[config.mk]
export PLATFORM = asap7
export DESIGN_NAME = ps2_vram_bridge
export DESIGN_NICKNAME = d
export VERILOG_FILES = /design/src/rtl/ps2_vram_bridge.sv
export SDC_FILE = /design/constraint.sdc
export NUM_CORES = 1
export LEC_CHECK = 0
export ABC_AREA = 0
export BUFFER_PORTS_ARGS = -buffer_cell BUFx4_ASAP7_75t_R
export CAP_MARGIN = 30
export CORE_MARGIN = 1
export CORE_UTILIZATION = 45
export CORNER = BC
export CTS_BUF_LIST = BUFx4_ASAP7_75t_R BUFx8_ASAP7_75t_R BUFx16f_ASAP7_75t_R
export CTS_CLUSTER_SIZE = 24
export DETAILED_ROUTE_END_ITERATION = 7
export PLACE_DENSITY = 0.69
export SETUP_SLACK_MARGIN = 30.0
export SLEW_MARGIN = 20
export SYNTH_ARGS = -nofsm -noshare
export SYNTH_HDL_FRONTEND = slang
export SYNTH_SLANG_ARGS = --single-unit
[constraint.sdc]
# times in ps, capacitances in fF
create_clock -name clk -period 555 [get_ports clk]
set_clock_uncertainty 5 [all_clocks]
set_input_delay 138.75 -clock clk [delete_from_list [all_inputs] [get_ports clk]]
set_output_delay 138.75 -clock clk [all_outputs]
set_load 0.5 [all_outputs]
[src/rtl/ps2_vram_bridge.sv]
// Bus bridge: buffered PS/2 scancode FIFO with status register, and range-checked character VRAM writes.
// Optional registered keyboard interrupt enabled by defining PS2_VRAM_BRIDGE_IRQ_EN.
module ps2_vram_bridge #(
  parameter int         FIFO_DEPTH  = 16,
  parameter int         VRAM_AW     = 13,
  parameter int         VRAM_DEPTH  = 4800,
  parameter logic [3:0] BASE_NIBBLE = 4'hD
) (
  input  logic               clk,
  input  logic               rst,
  input  logic [31:0]        addr_bus,
  input  logic [31:0]        cpu_data2bus,
  input  logic               mem_w,
  input  logic               mem_r,
  output logic [31:0]        cpu_data4bus,
  input  logic               ps2_ready,
  input  logic [7:0]         ps2_data,
  output logic [VRAM_AW-1:0] addr_2_charvram,
  output logic [7:0]         data_2_charvram,
  output logic               wea_2_charvram,
  output logic               irq
);

  localparam int          PW      = (FIFO_DEPTH > 1) ? $clog2(FIFO_DEPTH) : 1;
  localparam int          CW      = PW + 1;
  localparam logic [31:0] DEPTH_L = 32'(VRAM_DEPTH);

  logic [7:0]         fifo_mem_r [FIFO_DEPTH];
  logic [PW-1:0]      head_r;
  logic [PW-1:0]      tail_r;
  logic [CW-1:0]      count_r;
  logic               overflow_r;
  logic               ps2_prev_r;

  logic               sel_s;
  logic               empty_s;
  logic               full_s;
  logic               push_s;
  logic               pop_s;
  logic               push_ok_s;
  logic               vram_wr_s;
  logic               ovf_clr_s;
  logic [VRAM_AW-1:0] vram_a_s;
  logic [7:0]         vram_d_s;
  logic [7:0]         count8_s;
  logic               unused_s;

  assign sel_s     = (addr_bus[31:28] == BASE_NIBBLE);
  assign empty_s   = (count_r == {CW{1'b0}});
  assign full_s    = (count_r == CW'(FIFO_DEPTH));
  assign push_s    = ps2_ready & ~ps2_prev_r;
  // A simultaneous write owns the cycle, so a read strobe alongside it never pops.
  assign pop_s     = sel_s & mem_r & ~mem_w & ~addr_bus[2] & ~empty_s;
  assign push_ok_s = push_s & (~full_s | pop_s);
  assign vram_a_s  = cpu_data2bus[VRAM_AW+7:8];
  assign vram_d_s  = cpu_data2bus[7:0];
  assign vram_wr_s = sel_s & mem_w & ~addr_bus[2] & (32'(vram_a_s) < DEPTH_L);
  assign ovf_clr_s = sel_s & mem_w & addr_bus[2] & cpu_data2bus[2];
  assign count8_s  = 8'(count_r);
  assign unused_s  = ^{addr_bus[27:3], addr_bus[1:0], cpu_data2bus[31:VRAM_AW+8]};

  // Read data mux: head byte or status word, zero when idle or FIFO empty.
  always_comb begin
    cpu_data4bus = 32'h0000_0000;
    if (sel_s && mem_r) begin
      if (addr_bus[2]) begin
        cpu_data4bus = {16'h0000, count8_s, 5'b00000, overflow_r, full_s, empty_s};
      end else if (!empty_s) begin
        cpu_data4bus = {24'h00_0000, fifo_mem_r[head_r]};
      end else begin
        cpu_data4bus = 32'h0000_0000;
      end
    end else begin
      cpu_data4bus = 32'h0000_0000;
    end
  end

  // FIFO storage; contents need no reset since count gates visibility.
  always_ff @(posedge clk) begin
    if (push_ok_s) begin
      fifo_mem_r[tail_r] <= ps2_data;
    end
  end

  // FIFO pointers, occupancy, sticky overflow and ps2_ready edge history.
  always_ff @(posedge clk) begin
    if (rst) begin
      head_r     <= {PW{1'b0}};
      tail_r     <= {PW{1'b0}};
      count_r    <= {CW{1'b0}};
      overflow_r <= 1'b0;
      ps2_prev_r <= 1'b0;
    end else begin
      ps2_prev_r <= ps2_ready;
      if (push_ok_s) begin
        tail_r <= tail_r + PW'(1);
      end
      if (pop_s) begin
        head_r <= head_r + PW'(1);
      end
      count_r <= count_r + CW'(push_ok_s) - CW'(pop_s);
      if (push_s && full_s && !pop_s) begin
        overflow_r <= 1'b1;
      end else if (ovf_clr_s) begin
        overflow_r <= 1'b0;
      end
    end
  end

  // VRAM write port: one-cycle enable pulse, address/data hold their last value.
  always_ff @(posedge clk) begin
    if (rst) begin
      addr_2_charvram <= {VRAM_AW{1'b0}};
      data_2_charvram <= 8'h00;
      wea_2_charvram  <= 1'b0;
    end else begin
      wea_2_charvram <= vram_wr_s;
      if (vram_wr_s) begin
        addr_2_charvram <= vram_a_s;
        data_2_charvram <= vram_d_s;
      end
    end
  end

`ifdef PS2_VRAM_BRIDGE_IRQ_EN
  // Interrupt follows pending data or an unacknowledged overflow, one cycle late.
  always_ff @(posedge clk) begin
    if (rst) begin
      irq <= 1'b0;
    end else begin
      irq <= ~empty_s | overflow_r;
    end
  end
`else
  assign irq = 1'b0;
`endif

endmodule

==> flow_summary.json, run 1 <==
{
  "status": "finished, final reports clean",
  "cts_tree": "built",
  "maxSlewViolCount": 0,
  "max-vdd-ir-drop_uv": 4012,
  "numCtsBuffers": 17,
  "m2_length_um": 973,
  "postCtsSetupBuffers": 0,
  "path_max_fanout": 36,
  "r2r-start": "count_r[1]",
  "syn_avg_cell_area_um2": 0.1262,
  "fin_cells": 1119,
  "critPathCaptureType": "primary output",
  "drtPass1Iterations": 4,
  "cts_resized": 0,
  "insertion_delay_ps": 80,
  "wl_m3_um": 1086,
  "synth_top_area_share_pct": 40.93,
  "crit_path_start_kind": "register",
  "rrSetupSlack_ps": 237,
  "nNetsFinal": 1064,
  "tns_ps": 0,
  "worstPathRequired_ps": 411,
  "htreeDepth": 4,
  "slew_headroom_pct": 46.74,
  "grt.overflow.total": 0,
  "synth_cell_type_count": 37,
  "gr-usage-all-layers_pct": 8.198,
  "cts_hold_buf": 0,
  "grt_pass1_wl_um": 3609,
  "rsz0062_at_grt": "false",
  "num-fill-cells": 1317,
  "grt_max_degree": 63,
  "synth_top_area_cell": "DFFHQNx1",
  "ctsRootBufferMaster": "BUFx4",
  "crit_end": "cpu_data4bus[2]",
  "hpwl_um": 1533,
  "most-common-layout-cells": "NAND2x1, DFFHQNx1, OA21x2",
  "start_util_pct": 45.57,
  "cts_num_sinks": 169,
  "hold_class": "register to register",
  "gp_congestion": 0.5565,
  "clockBufferDepth": 2,
  "io_pins": 132,
  "hold_viol_final": 0,
  "power_density_nw_per_um2": 9768,
  "setup_viol": 0,
  "die_h_um": 18.36,
  "drc_errors": 0,
  "row_count": 60,
  "hold_depth": 2,
  "areaGrowthSynthToFinish_pct": 11.30,
  "dp_cells": 1087,
  "max_freq_mhz": 1979,
  "vias": 8032,
  "synth_cells": 954,
  "drive_above_1_share_pct": 35.54,
  "synth.area.top_cells": "DFFHQNx1, NAND2x1, OA21x2, OA211x2, AO21x1",
  "cp.arrival_ps": 362,
  "dieArea_um2": 337.0,
  "n_antenna_cell": 0,
  "max_stage_delay_ps": 69,
  "final.min_clock_period_ps": 505.3,
  "critical_path_class": "register to primary output",
  "avgViaCountPerCell": 7.178,
  "slowest_stage": "INVx1",
  "drt_iter0_drc": 208,
  "final_common_cell": "NAND2x1",
  "io_buffers": 73,
  "worst_r2r_endpoint": "count_r[4]",
  "clk_pin_slew_ps": 12,
  "worstPathCellList": "BUFx3 -> INVx1 -> OA211x2 -> OA33x2 -> AND3x1 -> AO21x1 -> BUFx4",
  "grt_pass1_vias": 7280,
  "ant_nets": 0,
  "yosys_warnings": 1,
  "leakagePower_nw": 92.50,
  "syn_area_um2": 120.4,
  "ys_seq_area_share_pct": 40.93,
  "total_power_mw": 1.309,
  "worst_pin_slew_ps": 170.4,
  "final_util_pct": 50.72,
  "die_x_um": 18.36,
  "rr_worst_depth": 10,
  "route.m4.wl_um": 192,
  "whs_ps": 37.54,
  "drt_wl_total_um": 2289,
  "core_area_um2": 264.2,
  "detail_route.wl_per_cell_um": 2.046,
  "min_period_over_period_pct": 91.05,
  "maxCapViolCount": 0,
  "min_from": "head_r[2]",
  "synth-seq-cells": 169
}
[worst max-delay path: cells and delay by family (launching register included)]
family / cells / cell delay (ps)
AND/OR/NAND/NOR: 1 / 14
AO/OA/AOI/OAI: 3 / 103
buffers and inverters: 3 / 122
flip-flops: 1 / 36
[per-layer routing]
metal / vias up / track usage, % / share of wire (%)
M1: 3209 / - / -
M4: 47 / 3.056 / 8.4
M3: 380 / 15.95 / 47
M7: - / 0 / 0
M2: 4396 / 19.51 / 43
M6: 0 / 0 / 0
M5: 0 / 1.602 / 1.7
[worst min-delay path by stage]
stage	endpoint	slack [ps]
after CTS	register	37
after global placement	fifo_mem_r[11][1]	40
after floorplan	fifo_mem_r[6][3]	39
after detailed placement	fifo_mem_r[6][5]	39
final	register	38
after global routing	register	39
[cells in the mapped netlist, drive strengths merged]
library cell	count
FA	1
DFFHQN	169
OA33	6
AND5	1
NOR3	1
OR4	4
OA21	121
INV	106
OAI21	10
BUF	84
OR3	12
AO21	59
AND2	20
OR5	8
XNOR2	4
NAND2	187
OR2	10
AO32	7
AO211	10
NOR2	19
AND4	6
XOR2	2
OA211	66
AOI21	5
AND3	35
TIELO	1
[final cells by class]
cell class                 instances  area [um^2]  area share, %
tap                              120        3.499          2.611
tie                               20       0.8748         0.6528
timing repair buffer              78        7.946          5.930
multi-input combinational        594        59.41          44.34
clock inverter                    12        2.289          1.708
clock buffer                      20        6.051          4.515
sequential                       169        49.30          36.79
inverter                         106        4.636          3.460
[report_power, final]
| part | internal (mW) | switching [mW] |
|---|---|---|
| logic | 0.104 | 0.0679 |
| registers | 0.527 | 0.0341 |
| clock network | 0.342 | 0.233 |
[cells by family after synthesis]
group,synth area share [%]
adder cells (fa/ha/maj),0.1695
AND/OR/NAND/NOR,22.62
buffers and inverters,9.688
XOR/XNOR,0.8113
other,0.03633
flip-flops,40.93
AO/OA/AOI/OAI,25.74
[sequential cells by signal, summed over array words and instances (netlist names), named ones only]
name / cells
addr_2_charvram: 13
fifo_mem_r: 128
overflow_r: 1
head_r: 4
count_r: 5
wea_2_charvram: 1
tail_r: 4
ps2_prev_r: 1
data_2_charvram: 8
[stage by stage]
step | setup slack (ps) | cell area, um^2
5_1_grt | 34.94 | 134.0
3_3_place_gp | 123.4 | 125.7
6_report | 49.69 | 134.0
2_1_floorplan | 156.6 | 121.2
4_1_cts | 48.45 | 134.0
3_5_place_dp | 123.9 | 125.7
Power figures use the tool's default switching activity.
==> run 2, diff against run 1 <==
--- a/config.mk
+++ b/config.mk
@@ -11,7 +11,7 @@
 export CORE_MARGIN = 1
 export CORE_UTILIZATION = 45
 export CORNER = BC
-export CTS_BUF_LIST = BUFx4_ASAP7_75t_R BUFx8_ASAP7_75t_R BUFx16f_ASAP7_75t_R
+export CTS_BUF_LIST = BUFx16f_ASAP7_75t_R
 export CTS_CLUSTER_SIZE = 24
 export DETAILED_ROUTE_END_ITERATION = 7
 export PLACE_DENSITY = 0.69
==> flow_summary.json, run 2 (same netlist as run 1, synthesis figures left out) <==
{
  "cts_hold_buf": 0,
  "drc_errors": 0,
  "htreeDepth": 4,
  "io_pins": 132,
  "min_period_over_period_pct": 84.94,
  "core_area_um2": 264.2,
  "cts_num_sinks": 169,
  "io_buffers": 73,
  "worst_pin_slew_ps": 169.4,
  "nNetsFinal": 1064,
  "drive_above_1_share_pct": 35.54,
  "ctsRootBufferMaster": "BUFx16f",
  "design_area_um2": 134.1,
  "grt_pass1_wl_um": 3597,
  "leakagePower_nw": 92.63,
  "rsz0062_at_grt": "false",
  "total_power_mw": 1.301,
  "clockBufferDepth": 2,
  "die_x_um": 18.36,
  "critical_path_class": "register to primary output",
  "grt.overflow.total": 0,
  "largest_register": "fifo_mem_r",
  "postCtsSetupBuffers": 0,
  "dpl-instance-area_um2": 125.7,
  "max_freq_mhz": 2121,
  "cts_tree": "built",
  "combPwrFrac_pct": 13.2,
  "detail_route.wl_per_cell_um": 2.038,
  "p_switching_uw": 335.6,
  "num-fill-cells": 1321,
  "drt_wl_total_um": 2281,
  "cts_resized": 0,
  "p_clk_share_pct": 43.5,
  "route.m4.wl_um": 194,
  "drt_iter0_drc": 177,
  "maxSlewViolCount": 0,
  "worst_r2r_endpoint": "count_r[4]",
  "tns_ps": 0,
  "largest_registers": "fifo_mem_r (128), addr_2_charvram (13), data_2_charvram (8)",
  "dieArea_um2": 337.0,
  "place_ws_ps": 123.9,
  "areaGrowthSynthToFinish_pct": 11.38,
  "cp.arrival_ps": 328,
  "final_common_cell": "NAND2x1",
  "ant_nets": 0,
  "hpwl_um": 1533,
  "hold_depth": 2,
  "maxCapViolCount": 0,
  "gr-usage-all-layers_pct": 8.175,
  "status": "finished, final reports clean",
  "largest_register_ffs": 128,
  "gp_congestion": 0.5565,
  "drtPass1Iterations": 4,
  "hold_viol_final": 0,
  "internal-power_uw": 965.0,
  "path_max_fanout": 36,
  "n_antenna_cell": 0,
  "grt_pass1_vias": 7250,
  "crit_path_start_kind": "register",
  "rrSetupSlack_ps": 238,
  "vias": 7972,
  "avgViaCountPerCell": 7.124,
  "hold_class": "register to register",
  "max-vdd-ir-drop_uv": 5120,
  "slew_headroom_pct": 47.06,
  "worstPathRequired_ps": 411,
  "layout_setup_ws_ps": 83.56,
  "p_seq_share_pct": 43.2,
  "insertion_delay_ps": 48,
  "min_from": "head_r[2]",
  "critPathCaptureType": "primary output",
  "die_h_um": 18.36,
  "setup_viol": 0,
  "rr_worst_depth": 10,
  "wl_m3_um": 1071,
  "r2r-start": "count_r[1]",
  "most-common-layout-cells": "NAND2x1, DFFHQNx1, OA21x2",
  "switching_share_pct": 25.80,
  "row_count": 60,
  "grt_max_degree": 63,
  "multi_input_area_um2": 59.41,
  "numCtsBuffers": 17,
  "seq_area_um2": 49.30,
  "power_density_nw_per_um2": 9699,
  "clk_pin_slew_ps": 11,
  "start_util_pct": 45.57,
  "final.min_clock_period_ps": 471.4,
  "final_util_pct": 50.76,
  "m2_length_um": 967
}
==> run 2: cell types whose count changed in the layout (fill, tap and decap cells not counted) <==
cell     before  now
BUFx8         1    0
BUFx16f      18   19
INVx2         0    1
BUFx4        74   73
==> run 2: worst max path at each step <==
| stage | from | endpoint | cells after the start |
|---|---|---|---|
| finish | register | cpu_data4bus[2] | 7 |
| global route | register | cpu_data4bus[2] | 7 |
| CTS | register | cpu_data4bus[2] | 7 |
| detailed placement | addr_bus[28] | cpu_data4bus[2] | 7 |
| global placement | addr_bus[28] | cpu_data4bus[2] | 7 |
| floorplan | addr_bus[2] | count_r[4] | 13 |
==> run 2: per-layer routing <==
layer	part of all wire, %	track usage, %
M5	2.1	1.922
M4	8.5	2.883
M3	47	15.74
M7	0	0
M6	0	0
M2	42	19.51
==> run 2: worst max-delay path, cell delays in order, from the launching register on <==
cell and delay, ps:
DFFHQNx1 36, BUFx3 35, INVx1 68, OA211x2 56, OA33x2 29, AND3x1 14
AO21x1 17, BUFx4 18
==> run 2: final cells by class <==
class / count / share of cell area (%)
sequential: 169 / 36.76
tap: 120 / 2.609
multi-input combinational: 594 / 44.30
clock buffer: 19 / 4.544
tie: 20 / 0.6523
inverter: 106 / 3.457
clock inverter: 13 / 1.750
timing repair buffer: 78 / 5.925
==> run 2: metrics by stage <==
stage               cells  hold WS, ps
floorplan             973        38.62
global placement     1087        39.51
detailed placement   1087        39.43
CTS                  1119        38.12
global route         1119        39.96
finish               1119        38.48
==> run 2: power by group through the flow <==
stage / registers (mW) / clock network [mW] / logic, mW
final: 0.562 / 0.566 / 0.172
after global routing: 0.564 / 0.583 / 0.180
after CTS: 0.563 / 0.569 / 0.172
after detailed placement: 0.576 / 0 / 0.172
after global placement: 0.577 / 0 / 0.171
after floorplan: 0.572 / 0 / 0.155
==> run 3, diff against run 2 <==
--- a/config.mk
+++ b/config.mk
@@ -14,7 +14,7 @@
 export CTS_BUF_LIST = BUFx16f_ASAP7_75t_R
 export CTS_CLUSTER_SIZE = 24
 export DETAILED_ROUTE_END_ITERATION = 7
-export PLACE_DENSITY = 0.69
+export PLACE_DENSITY = 0.71
 export SETUP_SLACK_MARGIN = 30.0
 export SLEW_MARGIN = 20
 export SYNTH_ARGS = -nofsm -noshare
==> constraint.sdc (replaced) <==
# times in ps, capacitances in fF
create_clock -name clk -period 390 [get_ports clk]
set_clock_uncertainty 5 [all_clocks]
set_input_delay 97.5 -clock clk [delete_from_list [all_inputs] [get_ports clk]]
set_output_delay 97.5 -clock clk [all_outputs]
set_load 0.5 [all_outputs]
==> flow_summary.json, run 3 (same netlist as run 1, synthesis figures left out) <==
{
  "status": "finished, final reports clean",
  "final_util_pct": 51.02,
  "n_antenna_cell": 0,
  "worst_pin_slew_ps": 172.0,
  "largest_register": "fifo_mem_r",
  "numCtsBuffers": 17,
  "path_buf_inv": 2,
  "final.min_clock_period_ps": 357.5,
  "worst_r2r_endpoint": "count_r[4]",
  "setup_viol": 0,
  "min_period_over_period_pct": 91.66,
  "multi_input_area_um2": 59.41,
  "design_area_um2": 134.8,
  "ctsRootBufferMaster": "BUFx16f",
  "max_freq_mhz": 2797,
  "maxSlewViolCount": 0,
  "leakagePower_nw": 94.51,
  "seq_area_um2": 49.31,
  "rr_worst_depth": 10,
  "largest_registers": "fifo_mem_r (128), addr_2_charvram (13), data_2_charvram (8)",
  "areaGrowthSynthToFinish_pct": 11.94,
  "max-vdd-ir-drop_uv": 6951,
  "layout_setup_ws_ps": 32.51,
  "cts_tree": "built",
  "largest_register_ffs": 128,
  "r2r-start": "count_r[0]",
  "rrSetupSlack_ps": 102,
  "drt_iter0_drc": 165,
  "gr-usage-all-layers_pct": 8.116,
  "max_stage_delay_ps": 56,
  "grt_max_degree": 46,
  "rsz0062_at_grt": "true",
  "core_area_um2": 264.2,
  "min_from": "fifo_mem_r[6][5]",
  "grt_pass1_wl_um": 3579,
  "maxCapViolCount": 0,
  "path_max_fanout": 23,
  "slew_headroom_pct": 46.24,
  "dieArea_um2": 337.0,
  "cts_num_sinks": 169,
  "slowest_stage": "DFFHQNx2",
  "grt.overflow.total": 0,
  "power_density_nw_per_um2": 13630,
  "crit_family": "compound AO/OA/AOI/OAI gates",
  "drtPass1Iterations": 4,
  "cts_hold_buf": 0,
  "grt_pass1_vias": 7220,
  "num-fill-cells": 1316,
  "drt_wl_total_um": 2297,
  "io_buffers": 73,
  "drive_above_1_share_pct": 36.25,
  "critical_path_class": "register to primary output",
  "tns_ps": 0,
  "nNetsFinal": 1072,
  "die_x_um": 18.36,
  "hold_viol_final": 0,
  "dpl-instance-area_um2": 126.1,
  "ant_nets": 0,
  "worstPathCellList": "BUFx16f -> NAND2x1 -> OA211x2 -> OA33x2 -> AO32x1 -> BUFx4",
  "start_util_pct": 45.57,
  "hold_class": "register to register",
  "vias": 8075,
  "htreeDepth": 4,
  "clockBufferDepth": 2,
  "most-common-layout-cells": "NAND2x1, DFFHQNx1, OA21x2",
  "total_power_mw": 1.837,
  "place_ws_ps": 38.20,
  "avgViaCountPerCell": 7.165,
  "clk_pin_slew_ps": 11,
  "final_common_cell": "NAND2x1",
  "hold_depth": 2,
  "io_pins": 132,
  "die_h_um": 18.36,
  "insertion_delay_ps": 49,
  "crit_path_start_kind": "register",
  "row_count": 60,
  "min_to": "fifo_mem_r[6][5]",
  "gp_congestion": 0.5463,
  "critPathCaptureType": "primary output",
  "hpwl_um": 1561,
  "drc_errors": 0,
  "worstPathRequired_ps": 288,
  "cp.arrival_ps": 255,
  "detail_route.wl_per_cell_um": 2.038
}
run 3: cell types whose count changed in the layout (fill, tap and decap cells not counted), sizes merged:
cell     previous run  this run
CKINVDC             4         3
BUF                97       105
INV               115       116
run 3: cell type report:
class | count | share of cell area [%]
timing repair buffer | 86 | 6.696
clock buffer | 19 | 4.522
inverter | 106 | 3.451
multi-input combinational | 594 | 44.08
sequential | 169 | 36.59
tap | 120 | 2.596
tie | 20 | 0.6491
clock inverter | 13 | 1.417
run 3: metrics by stage:
| stage | hold WS, ps | std cells |
|---|---|---|
| floorplan | 38.62 | 973 |
| global placement | 39.56 | 1092 |
| detailed placement | 39.46 | 1092 |
| CTS | 40.04 | 1126 |
| global route | 40.95 | 1127 |
| finish | 40.18 | 1127 |
run 3: report_power, final:
group,switching (mW),internal (mW),leakage (nW)
logic,0.0979,0.149,62.6
registers,0.0483,0.752,24.7
clock network,0.320,0.470,7.20
total,0.466,1.37,94.5
run 3: worst max-delay path by stage:
stage | cells after the start | end | from
floorplan | 13 | count_r[4] | addr_bus[2]
finish | 6 | cpu_data4bus[0] | register
global route | 7 | cpu_data4bus[2] | register
global placement | 11 | count_r[4] | addr_bus[2]
CTS | 7 | cpu_data4bus[2] | register
detailed placement | 11 | count_r[4] | addr_bus[2]
run 3: timing repair:
| action | 4_1_cts | 5_1_grt |
|---|---|---|
| cloned | 0 | 1 |
| hold endpoints to repair | 0 | 0 |
| setup buffers | 2 | 0 |
| gates resized for setup | 5 | 7 |
| setup endpoints to repair | 8 | 8 |
run 3: layer usage:
metal | wire (um) | global-route usage [%] | up-vias | share of wire (%)
M3 | 1075 | 15.56 | 408 | 47
M7 | 0 | 0 | - | 0
M1 | - | - | 3225 | -
M2 | 952 | 19.34 | 4391 | 41
M4 | 225 | 3.090 | 51 | 9.8
M6 | 0 | 0 | 0 | 0
M5 | 42 | 1.804 | 0 | 1.8
run 3: worst register-to-register path, stage delays in order (launching register included):
cell	delay, ps
DFFHQNx1	55
AND4x1	34
AND2x2	36
AO21x1	23
OA21x2	18
NOR2x1	9
FAx1	31
OR4x1	23
OAI21x1	9
XNOR2x2	21
AND2x2	14
